`config.mk`:
```
export PLATFORM = asap7
export DESIGN_NAME = input_buffer_logic
export DESIGN_NICKNAME = d
export VERILOG_FILES = /design/src/rtl/input_buffer_logic.sv
export SDC_FILE = /design/constraint.sdc
export NUM_CORES = 1
export LEC_CHECK = 0
export BUFFER_PORTS_ARGS = -buffer_cell BUFx2_ASAP7_75t_R
export CAP_MARGIN = 20
export CORE_ASPECT_RATIO = 1.1
export CORE_MARGIN = 1
export CORE_UTILIZATION = 46
export CORNER = WC
export CTS_BUF_LIST = BUFx8_ASAP7_75t_R
export CTS_CLUSTER_SIZE = 8
export DETAILED_ROUTE_END_ITERATION = 8
export PLACE_DENSITY = 0.65
export SLEW_MARGIN = 20
export SYNTH_ARGS = -nofsm -noshare
export SYNTH_HDL_FRONTEND = slang
export SYNTH_SLANG_ARGS = --single-unit
```
`constraint.sdc`:
```
# times in ps, capacitances in fF
create_clock -name clock -period 725 [get_ports clock]
set_input_delay 0 -clock clock [delete_from_list [all_inputs] [get_ports clock]]
set_output_delay 0 -clock clock [all_outputs]
set_load 5 [all_outputs]
```
`src/rtl/input_buffer_logic.sv`:
```
// Byte-to-packet deserializer feeding a first-word fall-through packet queue.
// Reports overflow drops, inter-byte timeouts and queue free space upstream.
module input_buffer_logic #(
  parameter int FIFO_DEPTH = 4,
  parameter int TIMEOUT    = 16
) (
  input  logic        clock,
  input  logic        reset,
  input  logic [7:0]  payload_inbound,
  input  logic        put_inbound,
  output logic        free_inbound,
  output logic [31:0] pkt,
  output logic        pkt_avail,
  input  logic        read_pkt,
  output logic        overflow,
  output logic        timeout_err,
  output logic [7:0]  drop_count
);

  localparam int AW = $clog2(FIFO_DEPTH);
  localparam int CW = AW + 1;
  localparam int TW = (TIMEOUT > 0) ? $clog2(TIMEOUT + 1) : 1;

  typedef enum logic {IDLE, COLLECT} state_t;

  state_t        state_q, state_d;
  logic [1:0]    byte_cnt_q, byte_cnt_d;
  logic [23:0]   held_q, held_d;
  logic [TW-1:0] timer_q, timer_d;
  logic          complete, expire;
  logic [31:0]   complete_pkt;

  logic [31:0]   mem [FIFO_DEPTH];
  logic [AW-1:0] wr_ptr_q, rd_ptr_q;
  logic [CW-1:0] count_q;
  logic          push, pop, full, drop;

  assign complete_pkt = {held_q, payload_inbound};

  // Byte assembly: a byte arriving on the expiry cycle always wins over the timeout.
  always_comb begin
    state_d    = state_q;
    byte_cnt_d = byte_cnt_q;
    held_d     = held_q;
    timer_d    = timer_q;
    complete   = 1'b0;
    expire     = 1'b0;
    case (state_q)
      IDLE: begin
        if (put_inbound) begin
          held_d     = {payload_inbound, 16'h0000};
          byte_cnt_d = 2'd1;
          timer_d    = '0;
          state_d    = COLLECT;
        end
      end
      COLLECT: begin
        if (put_inbound) begin
          timer_d = '0;
          case (byte_cnt_q)
            2'd1: begin
              held_d[15:8] = payload_inbound;
              byte_cnt_d   = 2'd2;
            end
            2'd2: begin
              held_d[7:0] = payload_inbound;
              byte_cnt_d  = 2'd3;
            end
            default: begin
              complete   = 1'b1;
              byte_cnt_d = 2'd0;
              state_d    = IDLE;
            end
          endcase
        end else if (TIMEOUT > 0) begin
          if (timer_q == TW'(TIMEOUT - 1)) begin
            expire     = 1'b1;
            byte_cnt_d = 2'd0;
            timer_d    = '0;
            state_d    = IDLE;
          end else begin
            timer_d = timer_q + TW'(1);
          end
        end
      end
      default: state_d = IDLE;
    endcase
  end

  always_ff @(posedge clock or posedge reset) begin
    if (reset) begin
      state_q    <= IDLE;
      byte_cnt_q <= 2'd0;
      held_q     <= '0;
      timer_q    <= '0;
    end else begin
      state_q    <= state_d;
      byte_cnt_q <= byte_cnt_d;
      held_q     <= held_d;
      timer_q    <= timer_d;
    end
  end

  // A full queue still accepts a completed packet when the head leaves in the same cycle.
  assign full = (count_q == CW'(FIFO_DEPTH));
  assign pop  = read_pkt && (count_q != '0);
  assign push = complete && (!full || pop);
  assign drop = complete && full && !pop;

  always_ff @(posedge clock) begin
    if (push) mem[wr_ptr_q] <= complete_pkt;
  end

  always_ff @(posedge clock or posedge reset) begin
    if (reset) begin
      wr_ptr_q    <= '0;
      rd_ptr_q    <= '0;
      count_q     <= '0;
      overflow    <= 1'b0;
      timeout_err <= 1'b0;
      drop_count  <= 8'h00;
    end else begin
      if (push) wr_ptr_q <= wr_ptr_q + AW'(1);
      if (pop)  rd_ptr_q <= rd_ptr_q + AW'(1);
      case ({push, pop})
        2'b10:   count_q <= count_q + CW'(1);
        2'b01:   count_q <= count_q - CW'(1);
        default: count_q <= count_q;
      endcase
      overflow    <= drop;
      timeout_err <= expire;
      if (drop && (drop_count != 8'hFF)) drop_count <= drop_count + 8'd1;
    end
  end

  assign pkt_avail    = (count_q != '0);
  assign pkt          = pkt_avail ? mem[rd_ptr_q] : 32'h0;
  assign free_inbound = (count_q < CW'(FIFO_DEPTH));

endmodule

```
==> flow_metrics.py <==
metrics = {
    "detailed_routing": {
        "drt_first_pass_iters": 4,
        "vias": 8675,
        "drt_iter0_drc": 200,
        "wire_per_inst_um": 2.22,
        "routed_wl_um": 2540,
        "wl_m2_um": 1010,
        "antenna_left": 0,
        "m4WireLength_um": 173,
        "drc_errors": 0,
        "wl_m3_um": 1310,
        "vias_per_cell": 7.56,
    },
    "pwr": {
        "comb_power_share": 0.430,
        "sequentialPowerShare": 0.433,
        "sw_frac_of_total": 0.391,
        "pwr-share-clk": 0.137,
        "vdd_ir_drop_max_uv": 3000,
        "p_leak_nw": 1430,
        "fin_total_pwr_mw": 1.15,
        "internal_power_uw": 697,
        "p_per_area_nw_per_um2": 8350,
        "p_switching_uw": 448,
    },
    "critical_path": {
        "critPathKind": "register to primary output",
        "crit_family": "buffers and inverters",
        "end_kind": "primary output",
        "cp_cell_sequence": "AND2x2 -> NAND2x1 -> BUFx4f -> BUFx4f -> BUFx5 -> OA21x2 -> BUFx2",
        "cp-start-kind": "register",
        "cpMaxStageDelayCell": "DFFASRHQNx1",
        "cpPeakStageDelay_ps": 130,
        "cp.required_ps": 725,
        "critPathMostFrequentCell": "BUFx4f",
        "worstPathArrival_ps": 562,
        "cp_max_fo": 17,
        "path_buf_inv": 4,
    },
    "cells_and_area": {
        "n_antenna_cell": 0,
        "fillers": 1444,
        "drive_above_1_share": 0.264,
        "nets": 1018,
        "seq_area_um2": 55.9,
        "multi_input_area_um2": 58.1,
        "syn_to_final_growth_pct": 6.55,
    },
    "placement": {
        "place.gp.congestion": 0.520,
        "hpwl_um": 1560,
        "pre_cts_ws_ps": 231,
        "port_buffers": 55,
    },
    "global_routing": {
        "grt_max_degree": 117,
        "grt.total_usage": 0.0882,
        "first_global_vias": 7694,
        "grt-ovfl-total": 0,
        "grt_pass1_wl_um": 4030,
    },
    "die": {
        "initial_core_util": 0.468,
        "die_y_um": 19.6,
        "io_pins": 56,
        "die_w_um": 18.0,
        "fp.coreArea_um2": 275,
        "placementRows": 64,
        "die-area_um2": 351,
    },
    "outcome": {
        "status": "finished clean",
    },
    "logic_synthesis": {
        "synthesis.area_um2": 129,
        "ys_ff_latch": 177,
        "syn-instance-count": 934,
        "synth.area.top_cells": "DFFHQNx1, DFFASRHQNx1, AOI21x1",
        "netlist.top_cell.by_area": "DFFHQNx1",
        "syn_area_per_cell_um2": 0.138,
        "ys.flop_type": "DFFHQNx1",
        "synth_top_area_share": 0.290,
        "yosys_warnings": 1,
        "synth.distinct_cells": 31,
        "async_flop_share": 0.277,
        "seq_area_frac_synth": 0.434,
    },
    "clocking": {
        "ctsResizeCount": 0,
        "clock_path_buffers": 2,
        "cts.htree.levels": 4,
        "path_clk_slew_ps": 28,
        "cts-buffers-inserted": 17,
        "insertion_delay_ps": 93,
        "tritoncts": "done",
        "clockRootBuffer": "BUFx8",
        "cts.sinks": 177,
    },
    "timing": {
        "max_freq_ghz": 1.78,
        "period_needed_ps": 562,
        "skew_ps": 7.08,
        "tightest_slew_ps": 266,
        "period_share": 0.775,
        "tns_ps": 0,
        "finalSetupViolCount": 0,
        "slew_violations": 0,
        "timing.final.ws_setup_ps": 163,
        "rsz0062_at_grt": "no",
        "whs_ps": 4.73,
        "hold_viol": 0,
        "relSlewSlack": 0.169,
    },
    "flow_run": {
        "maxCapViolCount": 0,
    },
    "min_path": {
        "hp-class": "input pin to register",
    },
}
-- through the flow --
step	util	cell area, um^2	instances
floorplan	-	131	982
global placement	0.473	130	1083
detailed placement	0.473	130	1083
CTS	0.497	137	1143
global route	0.499	137	1147
finish	0.499	137	1147
-- cell usage after synthesis (all sizes together) (3+ instances only) --
master and number:
AO21 11, DFFHQN 128, OR5 3, OR4 11, OA21 44, AND3 9
NAND2 76, XNOR2 9, DFFASRHQN 49, AOI21 131, AND4 136, OR3 6
BUF 98, INV 111, XOR2 3, OA211 68, NOR2 9, OAI21 4
AO32 10, AND2 11
-- tightest hold or removal path: stages --
cell    delay, ps
BUFx2          23
BUFx2          53
OA21x2         47
-- cells by family after synthesis --
kind of cell,after synthesis,synth area share
AO/OA/AOI/OAI,271,0.238
AND/OR/NAND/NOR,264,0.197
buffers and inverters,209,0.116
flip-flops,177,0.434
XOR/XNOR,12,0.0153
other,1,0.000339
-- power by group through the flow --
stage	registers, mW	logic (mW)	clock network [mW]
after CTS	0.497	0.492	0.158
after global placement	0.504	0.485	0
after global routing	0.504	0.520	0.164
after floorplan	0.490	0.457	0
after detailed placement	0.505	0.489	0
final	0.497	0.493	0.157
-- cell usage in the layout, fill, tap and decap left out, drive strengths merged, types with 44 or more instances in the layout --
| master | netlist | routed |
|---|---|---|
| INV | 111 | 124 |
| NAND2 | 76 | 76 |
| AOI21 | 131 | 131 |
| DFFHQN | 128 | 128 |
| BUF | 98 | 121 |
| OA21 | 44 | 44 |
| DFFASRHQN | 49 | 49 |
| TIEHI | 1 | 49 |
| OA211 | 68 | 68 |
| AND4 | 136 | 136 |
-- per-layer routing --
layer	share of wire	GRT usage
M4	0.068	0.0177
M7	0	0
M2	0.40	0.209
M6	0	0
M3	0.52	0.184
M5	0.017	0.0179
-- flip-flops by register name, indices dropped and copies added (netlist names) --
name,flops
state_q,1
byte_cnt_q,2
timeout_err,1
timer_q,5
count_q,3
mem,128
rd_ptr_q,2
overflow,1
wr_ptr_q,2
drop_count,8
held_q,24
-- cell type report --
cell class,count,share of cell area
Clock buffer,18,0.0229
Clock inverter,14,0.00966
Inverter,111,0.0356
Multi-Input combinational cell,547,0.423
Sequential cell,177,0.407
Tap cell,128,0.0272
Tie cell,49,0.0156
Timing Repair Buffer,103,0.0593
-- worst paths after layout --
path / slack, ps / depth (start not counted) / end / startpoint
max in group asynchronous: 559 / 7 / held_q[3]$_DFFE_PP0P_ / reset
worst min register to register: 77 / 1 / mem[2][11]$_DFFE_PP_ / mem[2][11]$_DFFE_PP_
worst max register to register: 214 / 5 / mem[0][17]$_DFFE_PP_ / count_q[1]$_DFFE_PP0P_
worst min-delay path: 5 / 3 / byte_cnt_q[0]$_DFFE_PP0P_ / put_inbound
min in group asynchronous: 24 / 6 / held_q[23]$_DFFE_PP0P_ / reset
worst max-delay path: 163 / 7 / pkt[1] / count_q[1]$_DFFE_PP0P_
-- repair_timing --
item | 4_1_cts | 5_1_grt
hold buffers | 28 | 0
setup buffers | 0 | 0
setup endpoints to repair | 0 | 0
hold endpoints to repair | 54 | 0
Power figures use the tool's default switching activity.
